File: config.mk
export PLATFORM = ihp-sg13g2
export DESIGN_NAME = machine_timer_flat
export DESIGN_NICKNAME = d
export VERILOG_FILES = /design/src/rtl/machine_timer_if.sv /design/src/rtl/machine_timer.sv /design/src/flat_wrapper.sv
export SDC_FILE = /design/constraint.sdc
export NUM_CORES = 1
export LEC_CHECK = 0
export ABC_AREA = 1
export BUFFER_PORTS_ARGS = -buffer_cell sg13g2_buf_2
export CELL_PAD_IN_SITES_DETAIL_PLACEMENT = 2
export CELL_PAD_IN_SITES_GLOBAL_PLACEMENT = 2
export CORE_AREA = 24 24 255 258
export CTS_CLUSTER_DIAMETER = 200
export DETAILED_ROUTE_END_ITERATION = 12
export DIE_AREA = 0 0 279 282
export PLACE_DENSITY_LB_ADDON = 0.1
export SYNTH_ARGS = -nofsm -noshare
export SYNTH_HDL_FRONTEND = slang
export SYNTH_SLANG_ARGS = --single-unit
File: constraint.sdc
create_clock -name clk -period 6.7 [get_ports clk]
set_input_delay 1.675 -clock clk [delete_from_list [all_inputs] [get_ports clk]]
set_output_delay 1.675 -clock clk [all_outputs]
set_load 0.02 [all_outputs]
File: src/rtl/machine_timer_if.sv
// Request/response bus between the load/store unit's uncached I/O path and
// the machine timer.
//
// Handshake: a request transfers on any clk edge where reqValid && reqReady.
// Writes complete at that edge with no response. An accepted read yields
// rspValid for exactly one cycle after the accepting edge, with rspData
// holding the word sampled at that edge. reqReady drops for the one cycle
// following an accepted read, so only one read is ever outstanding.
interface machine_timer_if;
  logic        reqValid;
  logic        reqWE;
  logic [31:0] reqAddr;
  logic [31:0] reqWData;
  logic        reqReady;
  logic        rspValid;
  logic [31:0] rspData;

  modport master (
    output reqValid, reqWE, reqAddr, reqWData,
    input  reqReady, rspValid, rspData
  );

  modport slave (
    input  reqValid, reqWE, reqAddr, reqWData,
    output reqReady, rspValid, rspData
  );
endinterface

File: src/rtl/machine_timer.sv
// RISC-V machine timer: prescaled 64-bit mtime, 64-bit mtimecmp and a
// registered level timer-interrupt request for the CSR unit (mip.MTIP).
module machine_timer #(
  parameter int unsigned PRESCALE   = 1,
  parameter logic [31:0] TIMER_BASE = 32'h4000_0000
) (
  input  logic                  clk,
  input  logic                  rst_n,
  machine_timer_if.slave        bus,
  input  logic                  freeze,
  output logic                  reqTimerInterrupt,
  output logic [63:0]           mtimeOut
);

  localparam logic [15:0] PRESC_MAX = 16'(PRESCALE - 1);

  logic [15:0] presc_q, presc_d;
  logic [63:0] mtime_q, mtime_d;
  logic [63:0] cmp_q, cmp_d;
  logic        ready_q;
  logic        rsp_valid_q;
  logic [31:0] rsp_data_q;
  logic        irq_q;

  logic        hit;
  logic [1:0]  word;
  logic        acc_wr;
  logic        acc_rd;
  logic        wr_mtime_lo, wr_mtime_hi, wr_cmp_lo, wr_cmp_hi;
  logic        tick;
  logic [31:0] rd_data;

  assign hit  = (bus.reqAddr[31:4] == TIMER_BASE[31:4]);
  assign word = bus.reqAddr[3:2];

  assign acc_wr = bus.reqValid && ready_q && bus.reqWE && hit;
  // Reads outside the block are still accepted and answered with zero.
  assign acc_rd = bus.reqValid && ready_q && !bus.reqWE;

  assign wr_mtime_lo = acc_wr && (word == 2'd0);
  assign wr_mtime_hi = acc_wr && (word == 2'd1);
  assign wr_cmp_lo   = acc_wr && (word == 2'd2);
  assign wr_cmp_hi   = acc_wr && (word == 2'd3);

  assign tick = !freeze && (presc_q == PRESC_MAX);

  // Read mux: register values as they stand before this edge's updates.
  always_comb begin
    rd_data = 32'd0;
    if (hit) begin
      case (word)
        2'd0:    rd_data = mtime_q[31:0];
        2'd1:    rd_data = mtime_q[63:32];
        2'd2:    rd_data = cmp_q[31:0];
        default: rd_data = cmp_q[63:32];
      endcase
    end
  end

  // Next prescaler/mtime/mtimecmp; a write to either mtime half swallows
  // that cycle's tick entirely and restarts the prescaler.
  always_comb begin
    presc_d = presc_q;
    mtime_d = mtime_q;
    cmp_d   = cmp_q;
    if (wr_mtime_lo || wr_mtime_hi) begin
      presc_d = 16'd0;
      if (wr_mtime_lo) mtime_d[31:0]  = bus.reqWData;
      if (wr_mtime_hi) mtime_d[63:32] = bus.reqWData;
    end else if (!freeze) begin
      presc_d = tick ? 16'd0 : presc_q + 16'd1;
      if (tick) mtime_d = mtime_q + 64'd1;
    end
    if (wr_cmp_lo) cmp_d[31:0]  = bus.reqWData;
    if (wr_cmp_hi) cmp_d[63:32] = bus.reqWData;
  end

  // Timer state; interrupt compares the post-update values so it has no lag.
  always_ff @(posedge clk or negedge rst_n) begin
    if (!rst_n) begin
      presc_q <= 16'd0;
      mtime_q <= 64'd0;
      cmp_q   <= 64'hFFFF_FFFF_FFFF_FFFF;
      irq_q   <= 1'b0;
    end else begin
      presc_q <= presc_d;
      mtime_q <= mtime_d;
      cmp_q   <= cmp_d;
      irq_q   <= (mtime_d >= cmp_d);
    end
  end

  // Bus side: ready drops for one cycle after each accepted read.
  always_ff @(posedge clk or negedge rst_n) begin
    if (!rst_n) begin
      ready_q     <= 1'b0;
      rsp_valid_q <= 1'b0;
      rsp_data_q  <= 32'd0;
    end else begin
      ready_q     <= !acc_rd;
      rsp_valid_q <= acc_rd;
      if (acc_rd) rsp_data_q <= rd_data;
    end
  end

  assign bus.reqReady   = ready_q;
  assign bus.rspValid   = rsp_valid_q;
  assign bus.rspData    = rsp_data_q;
  assign reqTimerInterrupt = irq_q;
  assign mtimeOut       = mtime_q;

endmodule
File: src/flat_wrapper.sv
// flat-port wrapper written by rule: the top's interface ports become plain ports
module machine_timer_flat 
#(
  parameter int unsigned PRESCALE   = 1,
  parameter logic [31:0] TIMER_BASE = 32'h4000_0000
)
  (clk, rst_n, freeze, reqTimerInterrupt, mtimeOut, bus_reqValid, bus_reqWE, bus_reqAddr, bus_reqWData, bus_reqReady, bus_rspValid, bus_rspData);
  machine_timer_if bus_i ();
  input  logic clk;
  input  logic rst_n;
  input  logic freeze;
  output logic reqTimerInterrupt;
  output logic [63:0] mtimeOut;
  input wire logic [$bits(bus_i.reqValid)-1:0] bus_reqValid;
  input wire logic [$bits(bus_i.reqWE)-1:0] bus_reqWE;
  input wire logic [$bits(bus_i.reqAddr)-1:0] bus_reqAddr;
  input wire logic [$bits(bus_i.reqWData)-1:0] bus_reqWData;
  output wire logic [$bits(bus_i.reqReady)-1:0] bus_reqReady;
  output wire logic [$bits(bus_i.rspValid)-1:0] bus_rspValid;
  output wire logic [$bits(bus_i.rspData)-1:0] bus_rspData;
  assign bus_i.reqValid = bus_reqValid;
  assign bus_i.reqWE = bus_reqWE;
  assign bus_i.reqAddr = bus_reqAddr;
  assign bus_i.reqWData = bus_reqWData;
  assign bus_reqReady = bus_i.reqReady;
  assign bus_rspValid = bus_i.rspValid;
  assign bus_rspData = bus_i.rspData;
  machine_timer #(.PRESCALE(PRESCALE), .TIMER_BASE(TIMER_BASE)) u_core (.clk(clk), .rst_n(rst_n), .bus(bus_i), .freeze(freeze), .reqTimerInterrupt(reqTimerInterrupt), .mtimeOut(mtimeOut));
endmodule
### Word-level counts from Yosys, hierarchy flattened

Index checks and enable logic that the tools add are counted.

* bits in registers: 179
* latch bits: 0
* RAM bits: 0
* ROM bits: 0
* output and inout bits: 99
* memories kept: 0

* add/subtract/negate cells: 2
* multiply operators: 0
* div/mod/pow operators: 0
* order comparisons: 1
* equal/unequal tests: 5
* shift operators: 0
* mux-type cells: 12
* bitwise logic cells: 0
* reduce and logical (&&, ||, !) cells: 15

Operators with widths (number)
* 64-bit two-way mux: 3
* 32-bit two-way mux: 5
* 32-bit one-hot mux with 3 select lines: 1
* 64-bit by 1-bit adder with 64-bit output (second input constant): 1
* 64-bit greater-or-equal comparator: 1
* 16-bit two-way mux: 3
* 28-bit by 27-bit == test with 1-bit output (second input constant): 1
* 16-bit by 1-bit adder with 16-bit output (second input constant): 1
* 16-bit logical NOT: 1
* 1-bit logical AND: 9
* 2-bit == test (second input constant): 2
* 1-bit logical NOT: 3
* 2-bit by 1-bit == test with 1-bit output (second input constant): 1
* 2-bit logical NOT: 1
* 2-bit by 1-bit != test with 1-bit output (second input constant): 1
* 1-bit logical OR: 1

### Depth between registers and ports, before layout

Gate-level depths: netlist of run 1.

* depth in word-level cells: 7
* gate-level depth with buffers: 32
* gate-level depth less buffers: 31

### Least setup slack after synthesis of run 1

Ideal clock, no wire load.

* path kind: in2reg
* from: input freeze
* to: register u_core.irq_q, in the netlist u_core.reqTimerInterrupt
* data arrival time: 3.550 ns
* setup slack: 3.034 ns
* cell stages on the path: 26
* path buffers: 2
* cell sequence: buf_8 -> nor2_2 -> nand2_2 -> nor2_2 -> nand2_2 -> nor2_2 -> nand2_2 -> nor2_2 -> buf_8 -> nand3_1 -> nor2b_2 -> nand2_2 -> nor2_2 -> nand3_1 -> nor2_2 -> nand2_1 -> nand2b_2 -> nand3_1 -> nand3b_1 -> nand2_2 -> nor2_2 -> nor2b_1 -> nand2_2 -> nand2_2 -> a21oi_2 -> nand2_2

* word-level cells in the longest chain between the ends: 6

RTL lines
* from (decl): line flat_wrapper.sv:11 `input logic freeze;`
* 1-bit logical NOT: line machine_timer.sv:45 `assign tick = !freeze && (presc_q == PRESC_MAX);`
* 1-bit logical AND: line machine_timer.sv:45
* 64-bit two-way mux: line machine_timer.sv:72 `if (tick) mtime_d = mtime_q + 64'd1;`
* 64-bit two-way mux *: line machine_timer.sv:70 `end else if (!freeze) begin`
* 64-bit two-way mux *: line machine_timer.sv:66 `if (wr_mtime_lo || wr_mtime_hi) begin`
* 64-bit greater-or-equal comparator *: line machine_timer.sv:89 `irq_q <= (mtime_d >= cmp_d);`
* to (signal assigned): line machine_timer.sv:89
* to (decl): line machine_timer.sv:23 `logic irq_q;`

Mark *: on every way between the ends. The rest lies on a longest branch, timed or not.
A chain may end at the register's enable or synchronous reset.

### Worst setup path after layout of run 1

* from: input bus_reqAddr[30]
* to: register u_core.irq_q, in the netlist u_core.reqTimerInterrupt

* word-level cells in the longest chain between the ends: 6
* elaborated cells on any way between the ends: 13
* those cells by class: 1 x order compare; 1 x eq/ne; 5 x mux; 6 x reduce/logical

RTL lines
* from (decl): line flat_wrapper.sv:16 `input wire logic [$bits(bus_i.reqAddr)-1:0] bus_reqAddr;`
* 28-bit by 27-bit == test with 1-bit output *: line machine_timer.sv:33 `assign hit = (bus.reqAddr[31:4] == TIMER_BASE[31:4]);`
* 1-bit logical AND *: line machine_timer.sv:36 `assign acc_wr = bus.reqValid && ready_q && bus.reqWE && hit;`
* 1-bit logical AND, on equally long branches: line machine_timer.sv:40, machine_timer.sv:41
* 32-bit two-way mux / 1-bit logical OR (equally long branches): line machine_timer.sv:68, machine_timer.sv:66
* 64-bit two-way mux *: line machine_timer.sv:66
* named net u_core.mtime_d[27]: line machine_timer.sv:18 `logic [63:0] mtime_q, mtime_d;`
* 64-bit greater-or-equal comparator *: line machine_timer.sv:89

The timed path passes the listed nets; every way through them passes the cells marked *.

==> impl_metrics.sql, run 1 <==
INSERT INTO impl_metrics (metric_group, metric, value, unit) VALUES
('place', 'dpl-instance-area', '0.0222', 'sq mm'),
('status', 'violations_in_the_final_reports', 'fanout limit', ''),
('timing', 'setup_viol_count_final', '0', ''),
('clock_tree', 'clkTransAtPathRegs', '0.03', 'ns'),
('clock_tree', 'clock_path_buffers', '3', ''),
('global_routing', 'overall_track_demand_over_capacity_in_global_routing', '11.3', '%'),
('global_routing', 'grt_max_degree', '17', ''),
('synth', 'synth_fp_nets', '1648', ''),
('synth', 'synth_warnings', '1', ''),
('clock_tree', 'clockRootBuffer', 'sg13g2_buf_8', ''),
('critical_path', 'worst-path-max-fanout', '8', ''),
('cells_and_area', 'diodes', '0', ''),
('floorplan', 'core_region_area', '0.0532', 'sq mm'),
('drt', 'drc_errors', '0', ''),
('timing', 'fanout_violations', '1', ''),
('critical_path', 'cp_data_arrival_time', '5.44', 'ns'),
('power_and_ir_drop', 'power_switching_share', '19.4', '%'),
('power_and_ir_drop', 'power.static_leakage', '1900', 'nW'),
('synth', 'mappedNetlistArea', '0.0206', 'sq mm'),
('status', 'run_status', 'finished, violations left', ''),
('synth', 'synthesis.instances', '1579', ''),
('global_routing', 'wire_length_of_the_first_global_routing_pass', '101000', 'um'),
('critical_path', 'worst_path_largest_cell_delay', '0.50', 'ns'),
('global_routing', 'first_global_vias', '12600', ''),
('cells_and_area', 'post_route_cells_drive_above_1_share', '13.9', '%'),
('cells_and_area', 'areaGrowthSynthToFinish', '15.5', '%'),
('floorplan', 'num_rows', '61', ''),
('floorplan', 'floorplan.die.height', '282', 'um'),
('power_and_ir_drop', 'sequentialPowerShare', '53.7', '%'),
('place', 'place.port_buffers', '165', ''),
('drt', 'drt_first_iter_violations', '680', ''),
('drt', 'detail-route-antenna-nets', '0', ''),
('floorplan', 'chipWidth', '279', 'um'),
('critical_path', 'critical_path.slowest_cell', 'sg13g2_nand3_1', ''),
('clock_tree', 'cts-buffers-inserted', '49', ''),
('place', 'globalplace.congestion', '0.509', ''),
('clock_tree', 'cts-hold-fix-buffers', '0', ''),
('power_and_ir_drop', 'fraction_of_power_consumed_by_the_clock_network', '39.4', '%'),
('critical_path', 'worstSetupStartpointType', 'input pin', ''),
('place', 'dpl_cells', '1777', ''),
('timing', 'slew_viol_final', '0', ''),
('drt', 'totalWireLength', '68600', 'um'),
('flow_run', 'max-cap-violations', '0', ''),
('timing', 'timing.final.hold_violations', '0', ''),
('synth', 'ys_dominant_reg_cell', 'sg13g2_dfrbpq_1', ''),
('global_routing', 'overflow', '0', ''),
('clock_tree', 'cts_tree', 'built', ''),
('global_routing', 'grt_antenna_before_repair', '0', ''),
('drt', 'route.vias.total', '11800', ''),
('drt', 'drt-wirelength-per-cell', '37.3', 'um'),
('timing', 'clock.fmax', '193', 'MHz'),
('cells_and_area', 'filler_free_cell_count_of_the_finished_design', '1839', ''),
('power_and_ir_drop', 'power_report.internal_total', '2.25', 'mW'),
('synth', 'postSynthAreaPerCell', '13.0', 'sq um'),
('critical_path', 'crit_path_end_kind', 'register', ''),
('drt', 'avgViaCountPerCell', '6.43', ''),
('power_and_ir_drop', 'p_switching', '543', 'uW'),
('cells_and_area', 'finalCoreUtilization', '44.6', '%'),
('floorplan', 'effective_utilization_at_floorplan', '38.6', '%'),
('timing', 'slew-limit-headroom', '73.0', '%'),
('power_and_ir_drop', 'power-per-cell-area', '118', 'mW/mm^2'),
('clock_tree', 'insertion_delay', '0.39', 'ns'),
('timing', 'worst-slew-pin-transition', '0.677', 'ns'),
('critical_path', 'worst_ep_required_time', '6.97', 'ns'),
('clock_tree', 'clock_tree.htree_level_count', '5', ''),
('floorplan', 'floorplan.tapcells', '0', ''),
('synth', 'ys_ff_latch', '179', ''),
('power_and_ir_drop', 'comb_power_share', '6.9', '%'),
('cells_and_area', 'layout.cell_area.non_filler', '0.0238', 'sq mm'),
('clock_tree', 'cts.repair.resized', '0', ''),
('floorplan', 'top_level_ports', '168', '');
[cell families (layout without fill, tap and decap cells)]
logic type | count (synthesis) | after routing | synth area share [%]
compound gates | 325 | 325 | 16.0
flops | 179 | 179 | 42.7
simple gates | 764 | 764 | 30.7
buf+inv | 285 | 545 | 8.78
xor+xnor | 26 | 26 | 1.84
[sequential cells by signal (all words and copies together) (netlist names)]
signal	cells
u_core.cmp_q	64
u_core.bus.rspValid	1
u_core.reqTimerInterrupt	1
u_core.presc_q	16
u_core.bus.reqReady	1
u_core.mtimeOut	64
u_core.bus.rspData	32
[synthesized netlist by cell type, types with 15 or more instances]
master | count | area, sq um
sg13g2_a21o_1 | 22 | 279
sg13g2_nand2_1 | 275 | 2000
sg13g2_a21oi_1 | 101 | 916
sg13g2_dfrbpq_1 | 179 | 8770
sg13g2_a22oi_1 | 82 | 890
sg13g2_nand2_2 | 15 | 163
sg13g2_buf_2 | 17 | 154
sg13g2_inv_1 | 209 | 1140
sg13g2_a221oi_1 | 21 | 305
sg13g2_nor2_1 | 204 | 1480
sg13g2_nor4_1 | 26 | 283
sg13g2_o21ai_1 | 98 | 889
sg13g2_nand3_1 | 61 | 553
sg13g2_nand4_1 | 19 | 207
sg13g2_nor3_1 | 38 | 345
sg13g2_nor2b_1 | 20 | 181
sg13g2_nand2b_1 | 49 | 445
sg13g2_xnor2_1 | 18 | 261
sg13g2_buf_1 | 48 | 348
[metrics by stage]
| stage | hold slack (ns) | worst slack [ns] |
|---|---|---|
| 2_1_floorplan | 0.274 | 3.03 |
| 4_1_cts | 0.300 | 1.61 |
| 5_1_grt | 0.316 | 1.16 |
| 3_5_place_dp | 0.291 | 1.26 |
| 6_report | 0.296 | 1.52 |
| 3_3_place_gp | 0.290 | 1.32 |
[layer usage]
layer / routed length [um] / GRT usage (%)
Metal5: 2 / 0
Metal4: 2220 / 0.199
Metal3: 31800 / 18.8
Metal2: 34600 / 27.2
[placed cells by master (no fill, tap or decap)]
cell,synthesis,routed
sg13g2_inv_2,3,3
sg13g2_nor2_1,204,204
sg13g2_nor3_1,38,38
sg13g2_or2_1,11,11
sg13g2_and3_1,3,3
sg13g2_o21ai_1,98,98
sg13g2_a21oi_1,101,101
sg13g2_nor2b_2,1,1
sg13g2_nor4_1,26,26
sg13g2_and2_1,7,7
sg13g2_a21oi_2,1,1
sg13g2_inv_1,209,222
sg13g2_nor4_2,1,1
sg13g2_a221oi_1,21,21
sg13g2_dfrbpq_1,179,179
sg13g2_xor2_1,8,8
sg13g2_nand3b_1,14,14
sg13g2_nor2_2,14,14
sg13g2_nand2_1,275,275
sg13g2_buf_1,48,105
sg13g2_xnor2_1,18,18
sg13g2_buf_2,17,166
sg13g2_a22oi_1,82,82
sg13g2_nor2b_1,20,20
sg13g2_nand4_1,19,19
sg13g2_nand2_2,15,15
sg13g2_buf_8,3,33
sg13g2_a21o_1,22,22
sg13g2_nand2b_1,49,49
sg13g2_nor3_2,4,4
sg13g2_buf_16,0,16
sg13g2_nand2b_2,2,2
sg13g2_nand3_1,61,61
[critical path: cells and delay by family]
kind | cells | cell delay, ns
AO/OA/AOI/OAI | 1 | 0.15
buffers and inverters | 6 | 1.19
AND/OR/NAND/NOR | 18 | 2.42
[power groups by stage]
stage / logic [mW] / registers (mW) / clock network [mW]
after global routing: 0.214 / 1.50 / 1.16
after global placement: 0.184 / 1.51 / 0
after detailed placement: 0.190 / 1.51 / 0
final: 0.192 / 1.50 / 1.10
after floorplan: 0.0976 / 1.51 / 0
after CTS: 0.192 / 1.50 / 1.11
[worst paths after layout]
kind | start | endpoint | slack (ns) | cells past startpoint
min reg2reg | u_core.bus.rspData[20]$_DFFE_PN0P_ | u_core.bus.rspData[20]$_DFFE_PN0P_ | 0.30 | 2
min in group asynchronous | rst_n | u_core.mtimeOut[55]$_DFF_PN0_ | 1.50 | 1
max | bus_reqAddr[30] | u_core.reqTimerInterrupt$_DFF_PN0_ | 1.52 | 25
max reg2reg | u_core.bus.reqReady$_DFF_PN0_ | u_core.reqTimerInterrupt$_DFF_PN0_ | 3.36 | 19
max in group asynchronous | rst_n | u_core.mtimeOut[2]$_DFF_PN0_ | 4.21 | 5
min | u_core.bus.rspData[20]$_DFFE_PN0P_ | u_core.bus.rspData[20]$_DFFE_PN0P_ | 0.30 | 2
[layout make-up]
class	instances	area, sq um
flip-flops and latches	179	8770
clock inverters	13	70.8
clock buffers	49	1500
inverters	212	1160
multi-input cells	1115	9990
repair buffers	271	2270
fillers	3688	29500
(Power assumes the default switching activity.)
==> run 2, diff against run 1 <==
--- a/config.mk
+++ b/config.mk
@@ -9,10 +9,10 @@
 export BUFFER_PORTS_ARGS = -buffer_cell sg13g2_buf_2
 export CELL_PAD_IN_SITES_DETAIL_PLACEMENT = 2
 export CELL_PAD_IN_SITES_GLOBAL_PLACEMENT = 2
-export CORE_AREA = 24 24 255 258
+export CORE_AREA = 24 24 275 278
 export CTS_CLUSTER_DIAMETER = 200
 export DETAILED_ROUTE_END_ITERATION = 12
-export DIE_AREA = 0 0 279 282
+export DIE_AREA = 0 0 299 302
 export PLACE_DENSITY_LB_ADDON = 0.1
 export SYNTH_ARGS = -nofsm -noshare
 export SYNTH_HDL_FRONTEND = slang
==> constraint.sdc (replaced) <==
create_clock -name clk -period 4.2 [get_ports clk]
set_input_delay 1.05 -clock clk [delete_from_list [all_inputs] [get_ports clk]]
set_output_delay 1.05 -clock clk [all_outputs]
set_load 0.02 [all_outputs]
==> impl_metrics.sql, run 2 (synthesized netlist as in run 1, its figures left out) <==
INSERT INTO impl_metrics (metric_group, metric, value, unit) VALUES
('critical_path', 'rr_endpoint', 'u_core.reqTimerInterrupt$_DFF_PN0_', ''),
('cells_and_area', 'post_route_cells_drive_above_1_share', '14.5', '%'),
('worst_hold_path', 'worst_hold_path.endpoint', 'u_core.bus.rspData[6]$_DFFE_PN0P_', ''),
('critical_path', 'path_class', 'input pin to register', ''),
('clock_tree', 'post_cts_setup_buffers', '0', ''),
('clock_tree', 'clockRootBuffer', 'sg13g2_buf_8', ''),
('timing', 'clock.fmax', '275', 'MHz'),
('drt', 'totalWireLength', '69600', 'um'),
('drt', 'drc_errors', '0', ''),
('clock_tree', 'cts-buffers-inserted', '49', ''),
('clock_tree', 'insertion_delay', '0.39', 'ns'),
('global_routing', 'wire_length_of_the_first_global_routing_pass', '101000', 'um'),
('critical_path', 'worst-path-max-fanout', '8', ''),
('critical_path', 'path_delay_family', 'simple AND/OR/NAND/NOR gates', ''),
('floorplan', 'num_rows', '66', ''),
('timing', 'fanout_violations', '1', ''),
('clock_tree', 'cts.repair.resized', '0', ''),
('critical_path', 'cp.buffers_inverters', '5', ''),
('drt', 'drt_first_iter_violations', '591', ''),
('power_and_ir_drop', 'power_switching_share', '19.1', '%'),
('global_routing', 'grt_antenna_before_repair', '0', ''),
('clock_tree', 'clkTransAtPathRegs', '0.03', 'ns'),
('cells_and_area', 'finish.net_count', '1914', ''),
('drt', 'drt-wirelength-per-cell', '37.5', 'um'),
('place', 'dpl_cells', '1794', ''),
('floorplan', 'floorplan.tapcells', '0', ''),
('critical_path', 'ff2ff_setup_slack', '1.15', 'ns'),
('critical_path', 'crit_path_end_kind', 'register', ''),
('clock_tree', 'cts_tree', 'built', ''),
('floorplan', 'die-area', '0.0903', 'sq mm'),
('place', 'hpwlAfterDp', '57700', 'um'),
('timing', 'setup_viol_count_final', '0', ''),
('timing', 'rsz0062_at_grt', 'false', ''),
('cells_and_area', 'mostFrequentLayoutCell', 'sg13g2_nand2_1', ''),
('drt', 'route.vias.total', '11700', ''),
('power_and_ir_drop', 'power-per-cell-area', '186', 'mW/mm^2'),
('timing', 'slew_viol_final', '0', ''),
('critical_path', 'worst_path_largest_cell_delay', '0.34', 'ns'),
('cells_and_area', 'areaGrowthSynthToFinish', '16.5', '%'),
('drt', 'detailedRoute.firstPassIterationCount', '4', ''),
('timing', 'worst-slew-pin-transition', '0.555', 'ns'),
('timing', 'slew-limit-headroom', '77.9', '%'),
('power_and_ir_drop', 'power.static_leakage', '2460', 'nW'),
('power_and_ir_drop', 'sequentialPowerShare', '53.9', '%'),
('critical_path', 'worst_r2r_path_depth', '23', ''),
('power_and_ir_drop', 'power_report.internal_total', '3.59', 'mW'),
('critical_path', 'worstSetupStartpointType', 'input pin', ''),
('status', 'violations_in_the_final_reports', 'fanout limit', ''),
('clock_tree', 'clock_tree.htree_level_count', '5', ''),
('worst_hold_path', 'worstHoldStart', 'u_core.bus.rspData[6]$_DFFE_PN0P_', ''),
('global_routing', 'first_global_vias', '12600', ''),
('cells_and_area', 'fillCellCount', '4420', ''),
('timing', 'finalWorstPathRequiredPeriod', '3.63', 'ns'),
('clock_tree', 'cts-hold-fix-buffers', '0', ''),
('global_routing', 'overflow', '0', ''),
('clock_tree', 'clock_path_buffers', '3', ''),
('floorplan', 'floorplan.die.height', '302', 'um'),
('cells_and_area', 'diodes', '0', ''),
('cells_and_area', 'filler_free_cell_count_of_the_finished_design', '1856', ''),
('power_and_ir_drop', 'comb_power_share', '6.8', '%'),
('cells_and_area', 'commonest_cells_after_routing_fill_and_taps_aside', 'sg13g2_nand2_1, sg13g2_inv_1, sg13g2_nor2_1', ''),
('critical_path', 'cp_data_arrival_time', '3.90', 'ns'),
('global_routing', 'overall_track_demand_over_capacity_in_global_routing', '10.1', '%'),
('critical_path', 'critical_path.slowest_cell', 'sg13g2_nor2_1', ''),
('floorplan', 'top_level_ports', '168', ''),
('timing', 'timing.final.hold_violations', '0', ''),
('global_routing', 'grt_max_degree', '17', ''),
('power_and_ir_drop', 'fraction_of_power_consumed_by_the_clock_network', '39.3', '%'),
('clock_tree', 'clock_sink_count', '179', ''),
('drt', 'wirelength_metal2', '36400', 'um'),
('timing', 'setup_tns', '0', 'ns'),
('place', 'place.port_buffers', '165', ''),
('critical_path', 'critPathMostFrequentCell', 'sg13g2_nand2_1', ''),
('power_and_ir_drop', 'peakVddDrop', '8020', 'uV'),
('drt', 'avgViaCountPerCell', '6.32', ''),
('critical_path', 'worst_r2r_startpoint', 'u_core.mtimeOut[2]$_DFF_PN0_', ''),
('floorplan', 'effective_utilization_at_floorplan', '32.9', '%'),
('floorplan', 'core_region_area', '0.0625', 'sq mm'),
('critical_path', 'worst_ep_required_time', '4.47', 'ns'),
('status', 'run_status', 'finished, violations left', ''),
('drt', 'wl_metal4', '849', 'um'),
('drt', 'detail-route-antenna-nets', '0', ''),
('timing', 'crit_share_post_route', '86.4', '%'),
('floorplan', 'chipWidth', '299', 'um'),
('worst_hold_path', 'hold_path_class', 'register to register', ''),
('drt', 'detailroute.wirelength.metal3', '32400', 'um'),
('power_and_ir_drop', 'p_switching', '850', 'uW'),
('place', 'globalplace.congestion', '0.535', ''),
('flow_run', 'max-cap-violations', '0', ''),
('worst_hold_path', 'min_delay_path_depth', '2', ''),
('timing', 'clock_skew', '0.00826', 'ns');
[run 2: cell types whose count changed in the layout (fill, tap and decap cells not counted), sizes merged]
cell | previous run | this run
buf | 320 | 337
[run 2: worst max-delay path by stage]
stage                                from                            endpoint  slack, ns  depth (start not counted)
after detailed placement  bus_reqAddr[13]  u_core.reqTimerInterrupt$_DFF_PN0_       0.16                         25
after CTS                 bus_reqAddr[13]  u_core.reqTimerInterrupt$_DFF_PN0_       0.58                         25
after global routing       bus_reqAddr[4]  u_core.reqTimerInterrupt$_DFF_PN0_       0.29                         29
after floorplan                    freeze  u_core.reqTimerInterrupt$_DFF_PN0_       1.16                         26
after global placement    bus_reqAddr[30]  u_core.reqTimerInterrupt$_DFF_PN0_       0.18                         24
final                     bus_reqAddr[13]  u_core.reqTimerInterrupt$_DFF_PN0_       0.57                         29
[run 2: metrics by stage]
stage               power (mW)  util, %  worst slack [ns]  instance area [sq um]  hold slack (ns)
floorplan                 2.56        -              1.16                  20600            0.274
global placement          2.71     35.8             0.181                  22400            0.288
detailed placement        2.72     35.8             0.160                  22400            0.291
CTS                       4.46     38.3             0.583                  23900            0.302
global route              4.58     38.3             0.286                  23900            0.310
finish                    4.44     38.3             0.570                  23900            0.298
[run 2: layer usage]
metal / global-route usage, % / part of all wire (%) / up-vias
Metal5: 0 / 0 / -
Metal1: - / - / 5897
Metal3: 16.8 / 46 / 136
Metal4: 0 / 1.2 / 0
Metal2: 24.5 / 52 / 5688
[run 2: power groups by stage]
| stage | clock network [mW] | logic (mW) | registers [mW] |
|---|---|---|---|
| after floorplan | 0 | 0.156 | 2.41 |
| after global placement | 0 | 0.292 | 2.42 |
| after detailed placement | 0 | 0.300 | 2.42 |
| after CTS | 1.76 | 0.303 | 2.40 |
| after global routing | 1.84 | 0.337 | 2.40 |
| final | 1.75 | 0.300 | 2.40 |
[run 2: worst register-to-register path, delay by kind of cell, from the launching register on]
family,cells,stage delay (ns)
buf+inv,2,0.33
simple gates,21,2.33
flops,1,0.28
[run 2: final cells by class]
class                      count  area (sq um)  share of cell area (%)
timing repair buffer         288          2460                    10.3
clock inverter                13          70.8                   0.295
clock buffer                  49          1500                    6.28
sequential                   179          8770                    36.6
inverter                     212          1160                    4.84
multi-input combinational   1115          9990                    41.7
==> run 3, diff against run 2 <==
--- a/config.mk
+++ b/config.mk
@@ -9,10 +9,10 @@
 export BUFFER_PORTS_ARGS = -buffer_cell sg13g2_buf_2
 export CELL_PAD_IN_SITES_DETAIL_PLACEMENT = 2
 export CELL_PAD_IN_SITES_GLOBAL_PLACEMENT = 2
-export CORE_AREA = 24 24 275 278
+export CORE_AREA = 24 24 255 258
 export CTS_CLUSTER_DIAMETER = 200
 export DETAILED_ROUTE_END_ITERATION = 12
-export DIE_AREA = 0 0 299 302
+export DIE_AREA = 0 0 279 282
 export PLACE_DENSITY_LB_ADDON = 0.1
 export SYNTH_ARGS = -nofsm -noshare
 export SYNTH_HDL_FRONTEND = slang
==> constraint.sdc (replaced) <==
create_clock -name clk -period 4.35 [get_ports clk]
set_input_delay 1.0875 -clock clk [delete_from_list [all_inputs] [get_ports clk]]
set_output_delay 1.0875 -clock clk [all_outputs]
set_load 0.02 [all_outputs]
==> impl_metrics.sql, run 3 (synthesized netlist as in run 1, its figures left out) <==
INSERT INTO impl_metrics (metric_group, metric, value, unit) VALUES
('status', 'run_status', 'finished, violations left', ''),
('status', 'violations_in_the_final_reports', 'fanout limit', ''),
('worst_hold_path', 'min_delay_path_depth', '2', ''),
('drt', 'drc_errors', '0', ''),
('timing', 'fanout_violations', '1', ''),
('power_and_ir_drop', 'sequentialPowerShare', '53.9', '%'),
('global_routing', 'groute.layer.metal3.usage', '18.4', '%'),
('drt', 'detailedRoute.firstPassIterationCount', '4', ''),
('critical_path', 'crit_path_end_kind', 'register', ''),
('floorplan', 'chipWidth', '279', 'um'),
('floorplan', 'floorplan.tapcells', '0', ''),
('power_and_ir_drop', 'power_switching_share', '19.1', '%'),
('floorplan', 'floorplan.die.height', '282', 'um'),
('drt', 'avgViaCountPerCell', '6.35', ''),
('clock_tree', 'clkTransAtPathRegs', '0.03', 'ns'),
('place', 'dpl-instance-area', '0.0224', 'sq mm'),
('timing', 'worst-slew-pin-transition', '0.474', 'ns'),
('timing', 'fin_hold_ws', '0.300', 'ns'),
('cells_and_area', 'mostFrequentLayoutCell', 'sg13g2_nand2_1', ''),
('global_routing', 'grt_use_metal2', '26.7', '%'),
('global_routing', 'overflow', '0', ''),
('timing', 'clock.fmax', '265', 'MHz'),
('critical_path', 'worstSetupStartpointType', 'input pin', ''),
('critical_path', 'worst_r2r_path_depth', '21', ''),
('critical_path', 'worst_path_largest_cell_delay', '0.35', 'ns'),
('floorplan', 'effective_utilization_at_floorplan', '38.6', '%'),
('cells_and_area', 'finish.net_count', '1915', ''),
('clock_tree', 'cts-hold-fix-buffers', '0', ''),
('cells_and_area', 'areaGrowthSynthToFinish', '16.4', '%'),
('place', 'dpl_cells', '1795', ''),
('critical_path', 'ff2ff_setup_slack', '1.14', 'ns'),
('floorplan', 'core_region_area', '0.0532', 'sq mm'),
('cells_and_area', 'commonest_cells_after_routing_fill_and_taps_aside', 'sg13g2_nand2_1, sg13g2_inv_1, sg13g2_nor2_1', ''),
('critical_path', 'worst_r2r_startpoint', 'u_core.mtimeOut[2]$_DFF_PN0_', ''),
('clock_tree', 'post_cts_setup_buffers', '0', ''),
('clock_tree', 'cts-buffers-inserted', '49', ''),
('drt', 'detail-route-antenna-nets', '0', ''),
('drt', 'drt-wirelength-per-cell', '36.5', 'um'),
('power_and_ir_drop', 'p_switching', '816', 'uW'),
('global_routing', 'grt_max_degree', '17', ''),
('global_routing', 'globalRoute.busiestLayer', 'Metal2', ''),
('worst_hold_path', 'hold_path_class', 'register to register', ''),
('critical_path', 'worst_ep_required_time', '4.61', 'ns'),
('cells_and_area', 'filler_free_cell_count_of_the_finished_design', '1857', ''),
('critical_path', 'worst-path-max-fanout', '8', ''),
('clock_tree', 'clock_tree.htree_level_count', '5', ''),
('drt', 'drt_first_iter_violations', '569', ''),
('timing', 'rsz0062_at_grt', 'false', ''),
('power_and_ir_drop', 'comb_power_share', '6.8', '%'),
('drt', 'route.vias.total', '11800', ''),
('timing', 'timing.final.hold_violations', '0', ''),
('place', 'hpwlAfterDp', '55700', 'um'),
('timing', 'slew-limit-headroom', '81.1', '%'),
('power_and_ir_drop', 'power-per-cell-area', '179', 'mW/mm^2'),
('place', 'place.port_buffers', '165', ''),
('power_and_ir_drop', 'peakVddDrop', '4710', 'uV'),
('clock_tree', 'clock_path_buffers', '3', ''),
('power_and_ir_drop', 'power_report.internal_total', '3.47', 'mW'),
('timing', 'finalWorstPathRequiredPeriod', '3.78', 'ns'),
('timing', 'setup_tns', '0', 'ns'),
('place', 'pre_cts_slack', '0.185', 'ns'),
('cells_and_area', 'finalCoreUtilization', '45.0', '%'),
('cells_and_area', 'layout.cell_area.non_filler', '0.0239', 'sq mm'),
('flow_run', 'max-cap-violations', '0', ''),
('timing', 'crit_share_post_route', '86.9', '%'),
('global_routing', 'grt_antenna_before_repair', '0', ''),
('global_routing', 'first_global_vias', '12600', ''),
('clock_tree', 'clock_sink_count', '179', ''),
('global_routing', 'grt_util_metal4', '0.102', '%'),
('floorplan', 'num_rows', '61', ''),
('floorplan', 'die-area', '0.0787', 'sq mm'),
('cells_and_area', 'diodes', '0', ''),
('power_and_ir_drop', 'post_layout_total_power', '4.28', 'mW'),
('clock_tree', 'cts.repair.resized', '0', ''),
('power_and_ir_drop', 'fraction_of_power_consumed_by_the_clock_network', '39.2', '%'),
('critical_path', 'critical_path.slowest_cell', 'sg13g2_nor2_1', ''),
('place', 'globalplace.congestion', '0.513', ''),
('timing', 'slew_viol_final', '0', ''),
('critical_path', 'rr_endpoint', 'u_core.reqTimerInterrupt$_DFF_PN0_', ''),
('timing', 'postLayoutSetupSlackWorst', '0.572', 'ns'),
('global_routing', 'overall_track_demand_over_capacity_in_global_routing', '11.1', '%'),
('clock_tree', 'insertion_delay', '0.38', 'ns'),
('critical_path', 'path_class', 'input pin to register', ''),
('timing', 'clock_skew', '0.0108', 'ns'),
('critical_path', 'cp_data_arrival_time', '4.04', 'ns'),
('worst_hold_path', 'worstHoldStart', 'u_core.bus.rspData[17]$_DFFE_PN0P_', ''),
('worst_hold_path', 'worst_hold_path.endpoint', 'u_core.bus.rspData[17]$_DFFE_PN0P_', ''),
('clock_tree', 'clockRootBuffer', 'sg13g2_buf_8', ''),
('clock_tree', 'cts_tree', 'built', ''),
('cells_and_area', 'post_route_cells_drive_above_1_share', '14.3', '%'),
('global_routing', 'wire_length_of_the_first_global_routing_pass', '99200', 'um'),
('power_and_ir_drop', 'power.static_leakage', '1890', 'nW'),
('drt', 'totalWireLength', '67800', 'um'),
('critical_path', 'critPathMostFrequentCell', 'sg13g2_nand2_1', ''),
('timing', 'setup_viol_count_final', '0', ''),
('floorplan', 'top_level_ports', '168', '');
-- run 3: changes by cell type in the layout (fill, tap and decap cells not counted), sizes merged --
cell	delta
buf	+1
-- run 3: power by group through the flow --
stage | registers [mW] | clock network [mW] | logic, mW
3_3_place_gp | 2.33 | 0 | 0.280
2_1_floorplan | 2.33 | 0 | 0.150
5_1_grt | 2.32 | 1.76 | 0.325
4_1_cts | 2.31 | 1.68 | 0.294
6_report | 2.31 | 1.68 | 0.293
3_5_place_dp | 2.33 | 0 | 0.288
-- run 3: routing by layer --
metal	vias to the layer above	wire [um]
Metal1	5907	-
Metal2	5684	34800
Metal3	206	31200
Metal4	0	1790
Metal5	-	0
-- run 3: layout make-up --
class                           instances  area [sq um]
Timing Repair Buffer                  289          2450
Inverter                              212          1160
Multi-Input combinational cell       1115          9990
Fill cell                            3687         29300
Sequential cell                       179          8770
Clock inverter                         13          70.8
Clock buffer                           49          1500
-- run 3: worst max-delay path by stage --
stage / from / to / slack, ns / depth (start not counted)
6_report: bus_reqAddr[30] / u_core.reqTimerInterrupt$_DFF_PN0_ / 0.57 / 31
4_1_cts: bus_reqAddr[30] / u_core.reqTimerInterrupt$_DFF_PN0_ / 0.57 / 31
2_1_floorplan: freeze / u_core.reqTimerInterrupt$_DFF_PN0_ / 1.27 / 26
3_3_place_gp: bus_reqAddr[30] / u_core.reqTimerInterrupt$_DFF_PN0_ / 0.25 / 29
5_1_grt: bus_reqAddr[30] / u_core.reqTimerInterrupt$_DFF_PN0_ / 0.22 / 31
3_5_place_dp: bus_reqAddr[30] / u_core.reqTimerInterrupt$_DFF_PN0_ / 0.19 / 31
-- run 3: worst max-delay path: cells and delay by family --
kind | cells | cell delay [ns]
AND/OR/NAND/NOR | 24 | 2.28
buffers and inverters | 5 | 0.52
AO/OA/AOI/OAI | 2 | 0.18
